**src/rtl/fp16_addsub_sequencer_pkg.sv**
```systemverilog
`default_nettype none
// ============================================================================
// Module      : fp16_addsub_sequencer_pkg
// Description : Shared constants for the binary16 add/subtract sequencer:
//               field widths, special encodings and FSM state codes.
// Revision    : 1.0 - initial release
// ============================================================================
package fp16_addsub_sequencer_pkg;

    localparam int c_exp_w = 5;
    localparam int c_man_w = 10;

    localparam logic [15:0] c_fp16_qnan = 16'h7E00;
    // Magnitude only; the sign is prepended where it is used.
    localparam logic [14:0] c_fp16_inf  = 15'h7C00;

    localparam int c_st_w = 3;
    localparam logic [c_st_w-1:0] c_st_idle  = 3'd0;
    localparam logic [c_st_w-1:0] c_st_order = 3'd1;
    localparam logic [c_st_w-1:0] c_st_align = 3'd2;
    localparam logic [c_st_w-1:0] c_st_add   = 3'd3;
    localparam logic [c_st_w-1:0] c_st_norm  = 3'd4;
    localparam logic [c_st_w-1:0] c_st_pack  = 3'd5;
    localparam logic [c_st_w-1:0] c_st_done  = 3'd6;

endpackage
`default_nettype wire

```
**src/rtl/fp16_addsub_sequencer_classify.sv**
```systemverilog
`default_nettype none
// ============================================================================
// Module      : fp16_classify
// Description : Combinational classifier for one binary16 magnitude.
//               Denormals (exp==0) are reported as zero.
// Ports       : i_mag     - exponent and fraction fields (sign excluded)
//               o_is_nan  - exp all ones, fraction non-zero
//               o_is_inf  - exp all ones, fraction zero
//               o_is_zero - exp zero (zero or flushed denormal)
// Revision    : 1.0 - initial release
// ============================================================================
module fp16_classify
    import fp16_addsub_sequencer_pkg::*;
(
    input  logic [c_exp_w+c_man_w-1:0] i_mag,
    output logic                       o_is_nan,
    output logic                       o_is_inf,
    output logic                       o_is_zero
);

    logic [c_exp_w-1:0] w_exp;
    logic [c_man_w-1:0] w_frac;

    assign w_exp     = i_mag[c_exp_w+c_man_w-1:c_man_w];
    assign w_frac    = i_mag[c_man_w-1:0];
    assign o_is_nan  = (&w_exp) && (|w_frac);
    assign o_is_inf  = (&w_exp) && !(|w_frac);
    assign o_is_zero = !(|w_exp);

endmodule
`default_nettype wire

```
**src/rtl/fp16_addsub_sequencer.sv**
```systemverilog
`default_nettype none
// ============================================================================
// Module      : fp16_addsub_sequencer
// Description : Multi-cycle binary16 add/subtract. One operation at a time;
//               alignment and normalization shift one bit per cycle.
//               Truncating rounding, denormals flushed to zero.
// Ports       : clk, rst               - clock, synchronous active-high reset
//               in_valid/in_ready      - operand handshake (ready only in IDLE)
//               a, b, sub              - operands; sub=1 computes a-b
//               res_valid/res_ready    - result handshake
//               result                 - binary16 result, stable while valid
//               ovf, unf, inv          - overflow / underflow / invalid flags
// Revision    : 1.0 - initial release
// ============================================================================
module fp16_addsub_sequencer
    import fp16_addsub_sequencer_pkg::*;
#(
    parameter int EXP_W       = c_exp_w,
    parameter int MAN_W       = c_man_w,
    parameter int ALIGN_LIMIT = 12
) (
    input  logic                   clk,
    input  logic                   rst,
    input  logic                   in_valid,
    output logic                   in_ready,
    input  logic [EXP_W+MAN_W:0]   a,
    input  logic [EXP_W+MAN_W:0]   b,
    input  logic                   sub,
    output logic                   res_valid,
    input  logic                   res_ready,
    output logic [EXP_W+MAN_W:0]   result,
    output logic                   ovf,
    output logic                   unf,
    output logic                   inv
);

    localparam logic [EXP_W-1:0] c_align_limit = EXP_W'(ALIGN_LIMIT);

    logic [c_st_w-1:0]       r_state;
    logic [EXP_W+MAN_W:0]    r_a;
    logic [EXP_W+MAN_W:0]    r_b;
    logic [EXP_W+MAN_W:0]    r_result;
    // r_ml doubles as the 12-bit sum from ADD onward.
    logic [MAN_W+1:0]        r_ml;
    logic [MAN_W+1:0]        r_ms;
    logic [EXP_W-1:0]        r_exp;
    logic [EXP_W-1:0]        r_cnt;
    logic                    r_sign;
    logic                    r_sl;
    logic                    r_ss;
    logic                    r_ovf;
    logic                    r_unf;
    logic                    r_inv;
    logic                    r_in_ready;
    logic                    r_res_valid;

    logic                    w_a_nan, w_a_inf, w_a_zero;
    logic                    w_b_nan, w_b_inf, w_b_zero;
    logic                    w_sa, w_sb, w_a_is_l;
    logic [EXP_W-1:0]        w_ea, w_eb, w_diff;
    logic [MAN_W+1:0]        w_ma, w_mb;

    fp16_classify u_class_a (
        .i_mag     (r_a[EXP_W+MAN_W-1:0]),
        .o_is_nan  (w_a_nan),
        .o_is_inf  (w_a_inf),
        .o_is_zero (w_a_zero)
    );

    fp16_classify u_class_b (
        .i_mag     (r_b[EXP_W+MAN_W-1:0]),
        .o_is_nan  (w_b_nan),
        .o_is_inf  (w_b_inf),
        .o_is_zero (w_b_zero)
    );

    assign w_sa = r_a[EXP_W+MAN_W];
    assign w_sb = r_b[EXP_W+MAN_W];
    assign w_ea = r_a[EXP_W+MAN_W-1:MAN_W];
    assign w_eb = r_b[EXP_W+MAN_W-1:MAN_W];
    // Zeros (and flushed denormals) contribute a fully-zero mantissa.
    assign w_ma = w_a_zero ? '0 : {2'b01, r_a[MAN_W-1:0]};
    assign w_mb = w_b_zero ? '0 : {2'b01, r_b[MAN_W-1:0]};
    // Ties go to A so the exponent difference is never negative.
    assign w_a_is_l = (w_ea >= w_eb);
    assign w_diff   = w_a_is_l ? (w_ea - w_eb) : (w_eb - w_ea);

    always_ff @(posedge clk) begin
        if (rst) begin
            r_state     <= c_st_idle;
            r_a         <= '0;
            r_b         <= '0;
            r_result    <= '0;
            r_ml        <= '0;
            r_ms        <= '0;
            r_exp       <= '0;
            r_cnt       <= '0;
            r_sign      <= 1'b0;
            r_sl        <= 1'b0;
            r_ss        <= 1'b0;
            r_ovf       <= 1'b0;
            r_unf       <= 1'b0;
            r_inv       <= 1'b0;
            r_in_ready  <= 1'b1;
            r_res_valid <= 1'b0;
        end else begin
            case (r_state)
                c_st_idle: begin
                    if (in_valid && r_in_ready) begin
                        r_a        <= a;
                        r_b        <= b ^ {sub, {(EXP_W+MAN_W){1'b0}}};
                        r_ovf      <= 1'b0;
                        r_unf      <= 1'b0;
                        r_inv      <= 1'b0;
                        r_in_ready <= 1'b0;
                        r_state    <= c_st_order;
                    end
                end
                c_st_order: begin
                    if (w_a_nan || w_b_nan || (w_a_inf && w_b_inf && (w_sa != w_sb))) begin
                        r_result    <= c_fp16_qnan;
                        r_inv       <= 1'b1;
                        r_res_valid <= 1'b1;
                        r_state     <= c_st_done;
                    end else if (w_a_inf) begin
                        r_result    <= r_a;
                        r_res_valid <= 1'b1;
                        r_state     <= c_st_done;
                    end else if (w_b_inf) begin
                        r_result    <= r_b;
                        r_res_valid <= 1'b1;
                        r_state     <= c_st_done;
                    end else begin
                        r_ml  <= w_a_is_l ? w_ma : w_mb;
                        r_sl  <= w_a_is_l ? w_sa : w_sb;
                        r_ss  <= w_a_is_l ? w_sb : w_sa;
                        r_exp <= w_a_is_l ? w_ea : w_eb;
                        r_cnt <= w_diff;
                        if (w_diff >= c_align_limit) begin
                            // S would shift out entirely; skip the alignment walk.
                            r_ms    <= '0;
                            r_state <= c_st_add;
                        end else begin
                            r_ms    <= w_a_is_l ? w_mb : w_ma;
                            r_state <= (w_diff == '0) ? c_st_add : c_st_align;
                        end
                    end
                end
                c_st_align: begin
                    r_ms  <= r_ms >> 1;
                    r_cnt <= r_cnt - EXP_W'(1);
                    // Leave as the last shift is performed.
                    if (r_cnt == EXP_W'(1)) begin
                        r_state <= c_st_add;
                    end
                end
                c_st_add: begin
                    if (r_sl == r_ss) begin
                        r_ml   <= r_ml + r_ms;
                        r_sign <= r_sl;
                    end else if (r_ml >= r_ms) begin
                        r_ml   <= r_ml - r_ms;
                        r_sign <= r_sl;
                    end else begin
                        r_ml   <= r_ms - r_ml;
                        r_sign <= r_ss;
                    end
                    r_state <= c_st_norm;
                end
                c_st_norm: begin
                    if (r_ml == '0) begin
                        // Exact cancellation always yields +0.
                        r_sign  <= 1'b0;
                        r_exp   <= '0;
                        r_state <= c_st_pack;
                    end else if (r_ml[MAN_W+1]) begin
                        r_ml  <= r_ml >> 1;
                        r_exp <= r_exp + EXP_W'(1);
                    end else if (r_ml[MAN_W]) begin
                        r_state <= c_st_pack;
                    end else if (r_exp > EXP_W'(1)) begin
                        r_ml  <= r_ml << 1;
                        r_exp <= r_exp - EXP_W'(1);
                    end else begin
                        // Would need a denormal: flush to +0.
                        r_unf   <= 1'b1;
                        r_ml    <= '0;
                        r_sign  <= 1'b0;
                        r_exp   <= '0;
                        r_state <= c_st_pack;
                    end
                end
                c_st_pack: begin
                    if (&r_exp) begin
                        r_result <= {r_sign, c_fp16_inf};
                        r_ovf    <= 1'b1;
                    end else begin
                        r_result <= {r_sign, r_exp, r_ml[MAN_W-1:0]};
                    end
                    r_res_valid <= 1'b1;
                    r_state     <= c_st_done;
                end
                c_st_done: begin
                    if (res_ready) begin
                        r_res_valid <= 1'b0;
                        r_in_ready  <= 1'b1;
                        r_state     <= c_st_idle;
                    end
                end
                default: begin
                    r_res_valid <= 1'b0;
                    r_in_ready  <= 1'b1;
                    r_state     <= c_st_idle;
                end
            endcase
        end
    end

    assign in_ready  = r_in_ready;
    assign res_valid = r_res_valid;
    assign result    = r_result;
    assign ovf       = r_ovf;
    assign unf       = r_unf;
    assign inv       = r_inv;

endmodule
`default_nettype wire

```
**config.mk**
```make
export PLATFORM = ihp-sg13g2
export DESIGN_NAME = fp16_addsub_sequencer
export DESIGN_NICKNAME = d
export VERILOG_FILES = /design/src/rtl/fp16_addsub_sequencer_pkg.sv /design/src/rtl/fp16_addsub_sequencer_classify.sv /design/src/rtl/fp16_addsub_sequencer.sv
export SDC_FILE = /design/constraint.sdc
export NUM_CORES = 1
export LEC_CHECK = 0
export BUFFER_PORTS_ARGS = -buffer_cell sg13g2_buf_2
export CAP_MARGIN = 20
export CORE_ASPECT_RATIO = 0.7
export CORE_MARGIN = 24
export CORE_UTILIZATION = 55
export DETAILED_ROUTE_END_ITERATION = 8
export GPL_TIMING_DRIVEN = 0
export HOLD_SLACK_MARGIN = 0.03
export PLACE_DENSITY = 0.77
export SKIP_LAST_GASP = 1
export SLEW_MARGIN = 20
export SYNTH_ARGS = -nofsm -noshare
export SYNTH_HDL_FRONTEND = slang
export SYNTH_HIERARCHICAL = 1
export SYNTH_SLANG_ARGS = --single-unit
```
**constraint.sdc**
```tcl
create_clock -name clk -period 2.65 [get_ports clk]
set_clock_uncertainty 0.1 [all_clocks]
set_input_delay 0.265 -clock clk [delete_from_list [all_inputs] [get_ports clk]]
set_output_delay 0.265 -clock clk [all_outputs]
set_load 0.02 [all_outputs]
```
==> results of run 1 <==
logic make-up (layout without fill, tap and decap cells):
| logic type | count (synthesis) | after routing |
|---|---|---|
| XOR/XNOR | 14 | 14 |
| multiplexers | 29 | 29 |
| AND/OR/NAND/NOR | 484 | 484 |
| buffers and inverters | 144 | 322 |
| AO/OA/AOI/OAI | 293 | 293 |
| flip-flops | 92 | 92 |
| other | 1 | 92 |
how the worst max path moves through the flow:
stage               slack [ns]  startpoint  endpoint
CTS                       0.03     r_b[12]   r_ms[1]
detailed placement       -0.18     r_ms[1]   r_ml[7]
floorplan                 0.81      r_a[2]   r_ml[9]
finish                    0.07     r_ml[7]  r_ml[10]
global route            -0.002     r_ms[1]   r_ml[7]
global placement          0.17      r_a[0]   r_ml[3]
final cells by class:
cell class,count,area [µm²],area share
inverters,39,216,0.0130
flip-flops and latches,92,4510,0.272
plain buffers,105,949,0.0573
clock inverters,4,21.8,0.00132
multi-input cells,820,7950,0.481
clock buffers,17,749,0.0453
repair buffers,157,1480,0.0897
tie cells,92,668,0.0403
power by group:
| group | internal [mW] | total (mW) | switching (mW) |
|---|---|---|---|
| combinational | 1.14 | 2.92 | 1.78 |
| sequential | 2.28 | 2.44 | 0.159 |
| clock | 0.908 | 1.38 | 0.471 |
critical path, delay by kind of cell, from the launching register on:
kind	cells	cell delay [ns]
xor+xnor	1	0.17
compound gates	4	0.62
simple gates	5	0.54
buf+inv	7	0.84
flops	1	0.19
what timing repair did:
item	4_1_cts	5_1_grt
setup endpoints to repair	14	33
endpoints found under the hold margin	22	1
pin swaps	0	4
hold buffers	22	1
gates resized for setup	6	11
setup buffers	0	3
per-layer routing:
metal / track usage / vias up / part of all wire
Metal5: 0 / - / 0.0085
Metal4: 0.00422 / 33 / 0.062
Metal3: 0.212 / 421 / 0.51
Metal2: 0.245 / 3795 / 0.42
Metal1: - / 4186 / -
synthesized netlist by cell type:
master and instances:
or3_1 7, nand3b_1 3, mux2_1 29, or4_1 3, nand3_1 23, xnor2_1 9
xor2_1 5, inv_1 37, a221oi_1 37, buf_1 77, a21oi_2 1, o21ai_1 84
nand2b_1 29, dfrbpq_1 92, and4_1 3, buf_2 13, or2_1 20, and3_1 8
a21oi_1 111, nor2b_1 52, nand4_1 13, buf_4 9, and2_1 22, a21o_1 18
buf_8 6, nand2b_2 2, nand2_1 142, nor2b_2 2, and3_2 1, tiehi 1
inv_2 2, nor3_1 37, nor4_2 5, nor4_1 14, nand2_2 1, nor2_1 97
a22oi_1 42
registers in the layout, summed over array words and instances, names as in the netlist, 3 cells and up:
register / cells
r_state: 3
result: 16
r_cnt: 5
r_ms: 11
r_ml: 12
r_a: 16
r_b: 16
r_exp: 5
stage by stage:
step	hold slack (ns)	util	total power [mW]	TNS, ns	setup WS, ns
final	0.0531	0.686	6.74	0	0.0732
after detailed placement	0.185	0.635	5.18	-1.08	-0.180
after global routing	0.0317	0.686	7.05	-0.00261	-0.00229
after CTS	0.0313	0.682	6.61	0	0.0287
after floorplan	0.183	-	4.31	0	0.807
after global placement	0.179	0.613	4.97	0	0.170
==> summary.txt, run 1 <==
Run status
  • Status: finished, violations left
  • Failing checks: max-fanout violations

Detailed routing
  • Wirelength per Cell: 27.6 µm
  • Metal2 WL: roughly 15 mm
  • Metal4 WL: 2.25 mm
  • Routed WL: approximately 37 mm
  • Initial DRC count: 754
  • Metal3 wire len: 18.5 mm
  • Avg Vias per Cell: 6.36
  • Final ANT Viol Nets: 0
  • Vias: 8435
  • First-pass DRT Iterations: 4
  • DRC Markers: 0

Setup path
  • Cell Chain, Critical Path: buf_8 -> buf_1 -> xnor2_1 -> and3_2 -> nand3_1 -> a221oi_1 -> buf_2 -> o21ai_1 -> buf_4 -> buf_4 -> buf_8 -> buf_4 -> and2_1 -> a221oi_1 -> a21o_1 -> nand4_1 -> nand3_1
  • Critical path's slowest cell: buf_1
  • Data arrival time of the worst path: 2.65 ns
  • FF-to-FF path depth: 17
  • Worst path max stage delay: ~0.2 ns
  • CP dominant cell by count: buf_4
  • Type of the worst setup path: reg2reg
  • Setup crit start kind: flip-flop
  • R2r endpoint: r_ml[10]
  • Register-to-register setup slack: 0.07 ns
  • Worst Path Required: approximately 2.7 ns
  • CP endpoint kind: flip-flop
  • RR Startpoint: r_ml[7]
  • Crit Path Max Fanout: 8

Die
  • Die width: 236 µm
  • # rows: 34
  • I/O pins: 58
  • Chip height: 180 µm
  • Die area: 42400 µm²
  • Starting density of the core: 0.564
  • N_taps: 0
  • Core Footprint: 24100 µm²

Synth
  • Largest family of logic cells by synthesized area: simple AND/OR/NAND/NOR gates
  • Yosys top cell area share: 0.331
  • Area contributors post-synth: dfrbpq_1, nand2_1, a21oi_1, o21ai_1, nor2_1
  • Area leader, netlist: dfrbpq_1
  • Post-synthesis compound-gate area fraction: 0.221
  • Post-synthesis sequential area ratio: 0.331
  • Netlist cell types: 37
  • Post-Syn Instances: ~1100
  • Post-Syn Area: 13600 µm²
  • Post-Syn Area per Cell: 12.9 µm²
  • Yosys warns: 5
  • Proportion of synthesized area in mux cells: 0.0387
  • Simple-Gate Fraction of Synth Area: 0.308
  • Xor and xnor fraction of the mapped netlist area: 0.0149
  • Synth Register Bits: 92

Timing
  • Slew at the pin closest to its max-slew limit: 0.394 ns
  • Max-fanout violation count: 1
  • Final min period: 2.58 ns
  • Pins Over Slew Limit: 0
  • Fmax: 0.388 GHz
  • Fin. Hold Viols: 0
  • Final setup viols: 0
  • Max-slew headroom: 0.843
  • Final Cycle Share: 0.972

Final layout
  • Share of layout cells above drive strength 1: 0.0980
  • Layout fillers: 1257
  • Post-route insts no fill: between 1000 and 1500
  • Final net count: 1361
  • Most frequent cells in the layout: buf_1, nand2_1, a21oi_1
  • Most common cell after layout, fill and taps aside: buf_1
  • Layout area overhead: 21.6%
  • Design area: ~17000 µm²
  • Antenna diode count: 0

Global routing
  • Tot GR Track Use: 0.114
  • Initial antenna violation count: 0
  • Number of global-route vias before repair: 8268
  • Largest net degree at the start of global routing: 17
  • GRT Residual Overflow: 0
  • First-pass GRT wire length: 55.8 mm

Min path
  • Hold crit path type: in2reg
  • Hold path start: a[10]
  • Hold Path End: r_a[10]
  • Hold path depth: 3

CTS
  • CTS buffer count: 17
  • H-tree lvl count: 4
  • CTS Buffer Depth: 2
  • Clock latency on the worst-skew pair: 0.30 ns
  • Clock root buffer: buf_8
  • TritonCTS clock tree: built
  • Clock Sinks: 92
  • Clk slew on worst S/H paths: ~0.03 ns

Power and ir drop
  • Lkg Pwr: 559 nW
  • Worst vdd ir: between 5 and 6 mV
  • Power Density: 407 nW/µm²

Placed design
  • HPWL Detailed: between 20 and 30 mm
  • Port Buffers: 57
  • Dpl cells: approximately 1300
  • Placer Congestion: 0.504
  • Post-Place Cell Area: ~15000 µm²

Flow run
  • Max-cap violation count: 0
Power figures use the tool's default switching activity.
==> run 2: changes to the inputs <==
CORE_UTILIZATION = 50   (was 55)
PLACE_DENSITY = 0.69   (was 0.77)
==> summary.txt, run 2 (synthesis results as in run 1) <==
Timing
  • Fin. Hold Viols: 0 (unchanged)
  • Final min period: 2.55 ns (-0.0243 ns)
  • Fmax: 0.392 GHz (+0.95%)
  • RSZ-0062 raised after global routing: no
  • Max-slew headroom: 0.846 (+0.00330)
  • Final setup viols: 0 (unchanged)
  • Pins Over Slew Limit: 0 (unchanged)
  • Max-fanout violation count: 1 (unchanged)
  • Final Cycle Share: 0.963 (-0.00916)
  • Slew at the pin closest to its max-slew limit: 0.386 ns (-0.00827 ns)

Global routing
  • Metal3 usage: 0.206 (-0.00647)
  • Initial antenna violation count: 0 (unchanged)
  • Largest net degree at the start of global routing: 17 (unchanged)
  • Number of global-route vias before repair: 8543 (+3.3%)
  • First-pass GRT wire length: 56.7 mm (+1.7%)
  • Metal4 Usage GRT: 0.00223 (-0.00199)
  • Tot GR Track Use: 0.107 (-0.00703)
  • Routing usage on Metal2: 0.221 (-0.0235)
  • GRT Residual Overflow: 0 (unchanged)
  • GRT busiest layer: Metal2

Power and ir drop
  • Total power: 6.73 mW (-0.15%)
  • Power Density: 406 nW/µm² (-0.29%)
  • Lkg Pwr: 674 nW (+21%)
  • Worst vdd ir: 14.2 mV (+150%)

Die
  • Core Footprint: 26000 µm² (+7.9%)
  • N_taps: 0 (unchanged)
  • # rows: 35 (+2.9%)
  • Die area: 45600 µm² (+7.6%)
  • Chip height: 186 µm (+3.6%)
  • I/O pins: 58 (unchanged)
  • Starting density of the core: 0.523 (-0.0415)
  • Die width: 245 µm (+3.9%)

Detailed routing
  • Routed WL: 37.4 mm (+2.2%)
  • Initial DRC count: 605 (-20%)
  • Avg Vias per Cell: 6.28 (-1.3%)
  • Wirelength per Cell: 28.1 µm (+2.0%)
  • Final ANT Viol Nets: 0 (unchanged)
  • First-pass DRT Iterations: 5 (+1)
  • Vias: 8343 (-1.1%)
  • DRC Markers: 0 (unchanged)

Min path
  • Hold path depth: 3 (unchanged)
  • Hold crit path type: in2reg
  • Hold Path End: r_a[8]
  • Hold path start: a[8]

Setup path
  • Type of the worst setup path: reg2reg
  • FF-to-FF path depth: 17 (unchanged)
  • R2r endpoint: r_ml[10]
  • Worst Path Required: 2.73 ns (about the same)
  • Register-to-register setup slack: 0.1 ns (+0.02 ns)
  • CP endpoint kind: flip-flop
  • RR Startpoint: r_ml[7]
  • Setup crit start kind: flip-flop
  • Crit Path Max Fanout: 8 (unchanged)
  • Data arrival time of the worst path: 2.63 ns (-0.02 ns)

Final layout
  • Antenna diode count: 0 (unchanged)
  • Share of layout cells above drive strength 1: 0.0971 (-0.000974)
  • Post-route insts no fill: 1329 (+0.23%)
  • Final net count: 1364 (+0.22%)
  • Most common cell after layout, fill and taps aside: buf_1
  • Most frequent cells in the layout: buf_1, nand2_1, a21oi_1
  • Post-layout util: 0.637 (-0.0496)
  • Layout area overhead: 21.8%

Run status
  • Failing checks: max-fanout violations
  • Status: finished, violations left

Flow run
  • Max-cap violation count: 0 (unchanged)

CTS
  • TritonCTS clock tree: built
  • H-tree lvl count: 4 (unchanged)
  • Clock latency on the worst-skew pair: 0.30 ns (about the same)
  • Clk slew on worst S/H paths: 0.03 ns (about the same)
  • Clock Sinks: 92 (unchanged)
  • Clock root buffer: buf_8
  • CTS Buffer Depth: 2 (unchanged)
  • CTS buffer count: 17 (unchanged)

Placed design
  • HPWL Detailed: 30.2 mm (+2.5%)
  • Dpl cells: 1279 (+0.078%)
  • Placer Congestion: 0.484 (-3.9%)
  • Port Buffers: 57 (unchanged)
-- run 2: cell count changes in the layout (fill, tap and decap cells not counted) --
cell,before,now
buf_2,76,80
a21oi_1,109,111
a21oi_2,3,1
buf_1,145,143
dlygate4sd3_1,23,25
buf_4,12,11
dfrbpq_1,91,92
dfrbpq_2,1,0
nor2b_1,51,52
nor2b_2,3,2
-- run 2: where the power goes --
part | internal (mW) | total, mW | switching, mW
combinational | 1.14 | 2.92 | 1.78
sequential | 2.28 | 2.43 | 0.153
clock | 0.908 | 1.38 | 0.468
-- run 2: cell type report --
cell class                      instances  area (µm²)
Inverter                               39         216
Multi-Input combinational cell        820        7940
Tie cell                               92         668
Buffer                                105         949
Timing Repair Buffer                  160        1520
Clock inverter                          4        21.8
Clock buffer                           17         749
Sequential cell                        92        4510
Fill cell                            1432        9460
-- run 2: critical path, cell delays in order, from the launching register on --
cell and delay, ns:
dfrbpq_1 0.19, buf_8 0.08, buf_2 0.14, xnor2_1 0.12, and3_2 0.19, nand3_1 0.10
a221oi_1 0.20, buf_2 0.17, o21ai_1 0.08, buf_4 0.11, buf_4 0.11, buf_8 0.09
buf_2 0.14, and2_1 0.10, a221oi_1 0.17, a21o_1 0.18, nand4_1 0.11, nand3_1 0.06
-- run 2: layer usage --
layer,vias to the layer above,wire (µm)
Metal1,4194,-
Metal2,3857,16000
Metal3,273,19700
Metal4,19,1480
Metal5,-,235
-- run 2: worst max path at each step --
stage	startpoint	endpoint
final	r_ml[7]	r_ml[10]
after global routing	r_b[12]	r_ms[1]
after CTS	r_b[12]	r_ms[1]
after detailed placement	r_ml[7]	r_ml[10]
after global placement	r_a[2]	r_ml[3]
after floorplan	r_a[2]	r_ml[9]
-- run 2: what timing repair did --
item                                    4_1_cts  5_1_grt
setup buffers                                 0        4
pin swaps                                     0        3
hold buffers                                 25        0
gates resized for setup                       4       11
endpoints found under the hold margin        25        0
endpoints found under the setup margin       14       32
-- run 2: stage by stage --
stage / worst slack [ns] / area [µm²] / hold slack (ns) / setup TNS (ns)
CTS: 0.0201 / 16500 / 0.0314 / 0
global route: 0.00911 / 16600 / 0.0351 / 0
finish: 0.0975 / 16600 / 0.0495 / 0
detailed placement: -0.123 / 15300 / 0.185 / -0.891
global placement: 0.178 / 14800 / 0.178 / 0
floorplan: 0.807 / 14300 / 0.183 / 0
==> run 3: changes to the inputs <==
clock period = 2.5 ns   (was 2.65 ns; I/O delays follow)
==> summary.txt, run 3 (synthesis results as in run 1) <==
Run status
  • Status: finished, violations left
  • Failing checks: max-fanout violations

Global routing
  • GRT Residual Overflow: 0 (unchanged)
  • Routing usage on Metal2: 0.223 (+0.00213)
  • Largest net degree at the start of global routing: 17 (unchanged)
  • Metal3 usage: 0.206 (+0.000737)
  • GRT busiest layer: Metal2
  • Number of global-route vias before repair: 8583 (+0.47%)
  • Tot GR Track Use: 0.108 (+0.000672)
  • First-pass GRT wire length: 57.1 mm (+0.62%)
  • Metal4 Usage GRT: 0.00223 (unchanged)
  • Initial antenna violation count: 0 (unchanged)

Power and ir drop
  • Internal power: 4.62 mW (+6.8%)
  • Net switching power: 2.56 mW (+6.4%)
  • Total power: 7.17 mW (+6.7%)
  • Lkg Pwr: 670 nW (-0.62%)
  • Worst vdd ir: 15.1 mV (+6.3%)
  • Combinational fraction of design power: 0.437 (+0.003)
  • Power share of the clock group: 0.204 (about the same)
  • Power Density: 429 nW/µm² (+5.7%)
  • Reg power frac: 0.359 (-0.002)
  • Net Sw Frac: 0.356 (-0.000775)

Timing
  • Slew at the pin closest to its max-slew limit: 0.392 ns (+0.00663 ns)
  • Final setup viols: 0 (unchanged)
  • Fmax: 0.413 GHz (+5.4%)
  • Setup TNS: 0 ns (unchanged)
  • Max-fanout violation count: 1 (unchanged)
  • Max-slew headroom: 0.844 (-0.00264)
  • Final min period: 2.42 ns (-0.131 ns)
  • Fin. Hold Viols: 0 (unchanged)
  • RSZ-0062 raised after global routing: yes
  • Final Cycle Share: 0.968 (+0.00529)
  • Pins Over Slew Limit: 0 (unchanged)
  • Slack of the critical path: 0.0788 ns (-0.0188 ns)

Die
  • I/O pins: 58 (unchanged)
  • N_taps: 0 (unchanged)
  • Core Footprint: 26000 µm² (unchanged)
  • Starting density of the core: 0.523 (unchanged)
  • Die area: 45600 µm² (unchanged)
  • # rows: 35 (unchanged)
  • Chip height: 186 µm (unchanged)
  • Die width: 245 µm (unchanged)

Setup path
  • RR Startpoint: r_ml[7]
  • Register-to-register setup slack: 0.08 ns (-0.02 ns)
  • Data arrival time of the worst path: 2.50 ns (-0.13 ns)
  • FF-to-FF path depth: 17 (unchanged)
  • Type of the worst setup path: reg2reg
  • Setup crit start kind: flip-flop
  • Crit Path Max Fanout: 8 (unchanged)
  • Worst Path Required: 2.58 ns (-0.15 ns)
  • R2r endpoint: r_ml[10]
  • CP endpoint kind: flip-flop

Final layout
  • Layout fillers: 1415 (-1.2%)
  • Post-route insts no fill: 1334 (+0.38%)
  • Most frequent cells in the layout: nand2_1, buf_1, a21oi_1
  • Final net count: 1369 (+0.37%)
  • Most common cell after layout, fill and taps aside: nand2_1
  • Antenna diode count: 0 (unchanged)
  • Layout area overhead: 22.9%
  • Share of layout cells above drive strength 1: 0.103 (+0.00638)
  • Post-layout util: 0.642 (+0.00557)

Placed design
  • HPWL Detailed: 30.2 mm (unchanged)
  • Dpl cells: 1279 (unchanged)
  • Port Buffers: 57 (unchanged)
  • Placer Congestion: 0.484 (unchanged)
  • Dpl ws: -0.273 ns (-0.150 ns)

Detailed routing
  • Metal4 WL: 1.48 mm (+0.27%)
  • Metal2 WL: 16.1 mm (+1.0%)
  • Initial DRC count: 587 (-3.0%)
  • Final ANT Viol Nets: 0 (unchanged)
  • Wirelength per Cell: 28.2 µm (+0.27%)
  • Metal3 wire len: 19.7 mm (about the same)
  • Routed WL: 37.6 mm (+0.65%)
  • First-pass DRT Iterations: 5 (unchanged)
  • DRC Markers: 0 (unchanged)
  • Vias: 8406 (+0.76%)
  • Avg Vias per Cell: 6.30 (+0.38%)

Flow run
  • Max-cap violation count: 0 (unchanged)

Min path
  • Hold path start: a[5]
  • Hold path depth: 3 (unchanged)
  • Hold crit path type: in2reg
  • Hold Path End: r_a[5]

CTS
  • CTS buffer count: 17 (unchanged)
  • Clk slew on worst S/H paths: 0.03 ns (about the same)
  • CTS Buffer Depth: 2 (unchanged)
  • Clock Sinks: 92 (unchanged)
  • TritonCTS clock tree: built
  • Clock latency on the worst-skew pair: 0.30 ns (about the same)
  • H-tree lvl count: 4 (unchanged)
  • Clock root buffer: buf_8
-- run 3: changes by cell type in the layout (fill, tap and decap cells not counted), sizes merged --
cell	change
dlygate4sd3	+5
-- run 3: critical path: stages (launching register included) --
cell and delay [ns]:
dfrbpq_1 0.19, buf_8 0.08, buf_4 0.12, xnor2_1 0.11
and3_2 0.19, nand3_1 0.10, a221oi_1 0.20, buf_2 0.16
o21ai_1 0.07, buf_4 0.11, buf_8 0.09, buf_8 0.08
buf_4 0.10, and2_1 0.08, a221oi_1 0.18, a21o_1 0.18
nand4_1 0.11, nand3_1 0.06
-- run 3: metrics by stage --
step	hold slack (ns)	cell area, µm²
after floorplan	0.183	14300
after global routing	0.0363	16700
after CTS	0.0388	16600
after global placement	0.178	14800
after detailed placement	0.185	15300
final	0.0550	16700
-- run 3: worst max-delay path by stage --
stage	startpoint	end	slack, ns	depth (start not counted)
6_report	r_ml[7]	r_ml[10]	0.08	17
2_1_floorplan	r_a[2]	r_ml[9]	0.66	12
4_1_cts	r_b[12]	r_ms[1]	0.01	17
3_5_place_dp	r_ml[7]	r_ml[10]	-0.27	17
3_3_place_gp	r_a[2]	r_ml[3]	0.03	12
5_1_grt	r_b[10]	r_ms[1]	-0.01	16
-- run 3: per-layer routing --
metal	part of all wire	up-vias
Metal4	0.039	24
Metal2	0.43	3884
Metal1	-	4200
Metal5	0.0081	-
Metal3	0.52	298
-- run 3: cell type report --
| type | instances | area (µm²) | area share |
|---|---|---|---|
| plain buffers | 105 | 949 | 0.0568 |
| tie cells | 92 | 668 | 0.0399 |
| inverters | 39 | 218 | 0.0130 |
| flip-flops and latches | 92 | 4510 | 0.270 |
| clock buffers | 17 | 749 | 0.0448 |
| clock inverters | 4 | 21.8 | 0.00130 |
| multi-input cells | 820 | 7950 | 0.476 |
| repair buffers | 165 | 1650 | 0.0990 |
-- run 3: what timing repair did --
action / 4_1_cts / 5_1_grt
gates resized for setup: 12 / 18
hold buffers: 30 / 0
endpoints found under the hold margin: 30 / 0
setup endpoints to repair: 20 / 26
setup buffers: 2 / 2
pin swaps: 3 / 3
-- run 3: power by group through the flow --
stage | registers, mW | logic, mW | clock network (mW)
after detailed placement | 2.59 | 2.92 | 0
after global placement | 2.58 | 2.73 | 0
after global routing | 2.60 | 3.38 | 1.53
after floorplan | 2.58 | 2.00 | 0
after CTS | 2.57 | 3.00 | 1.48
final | 2.57 | 3.14 | 1.46
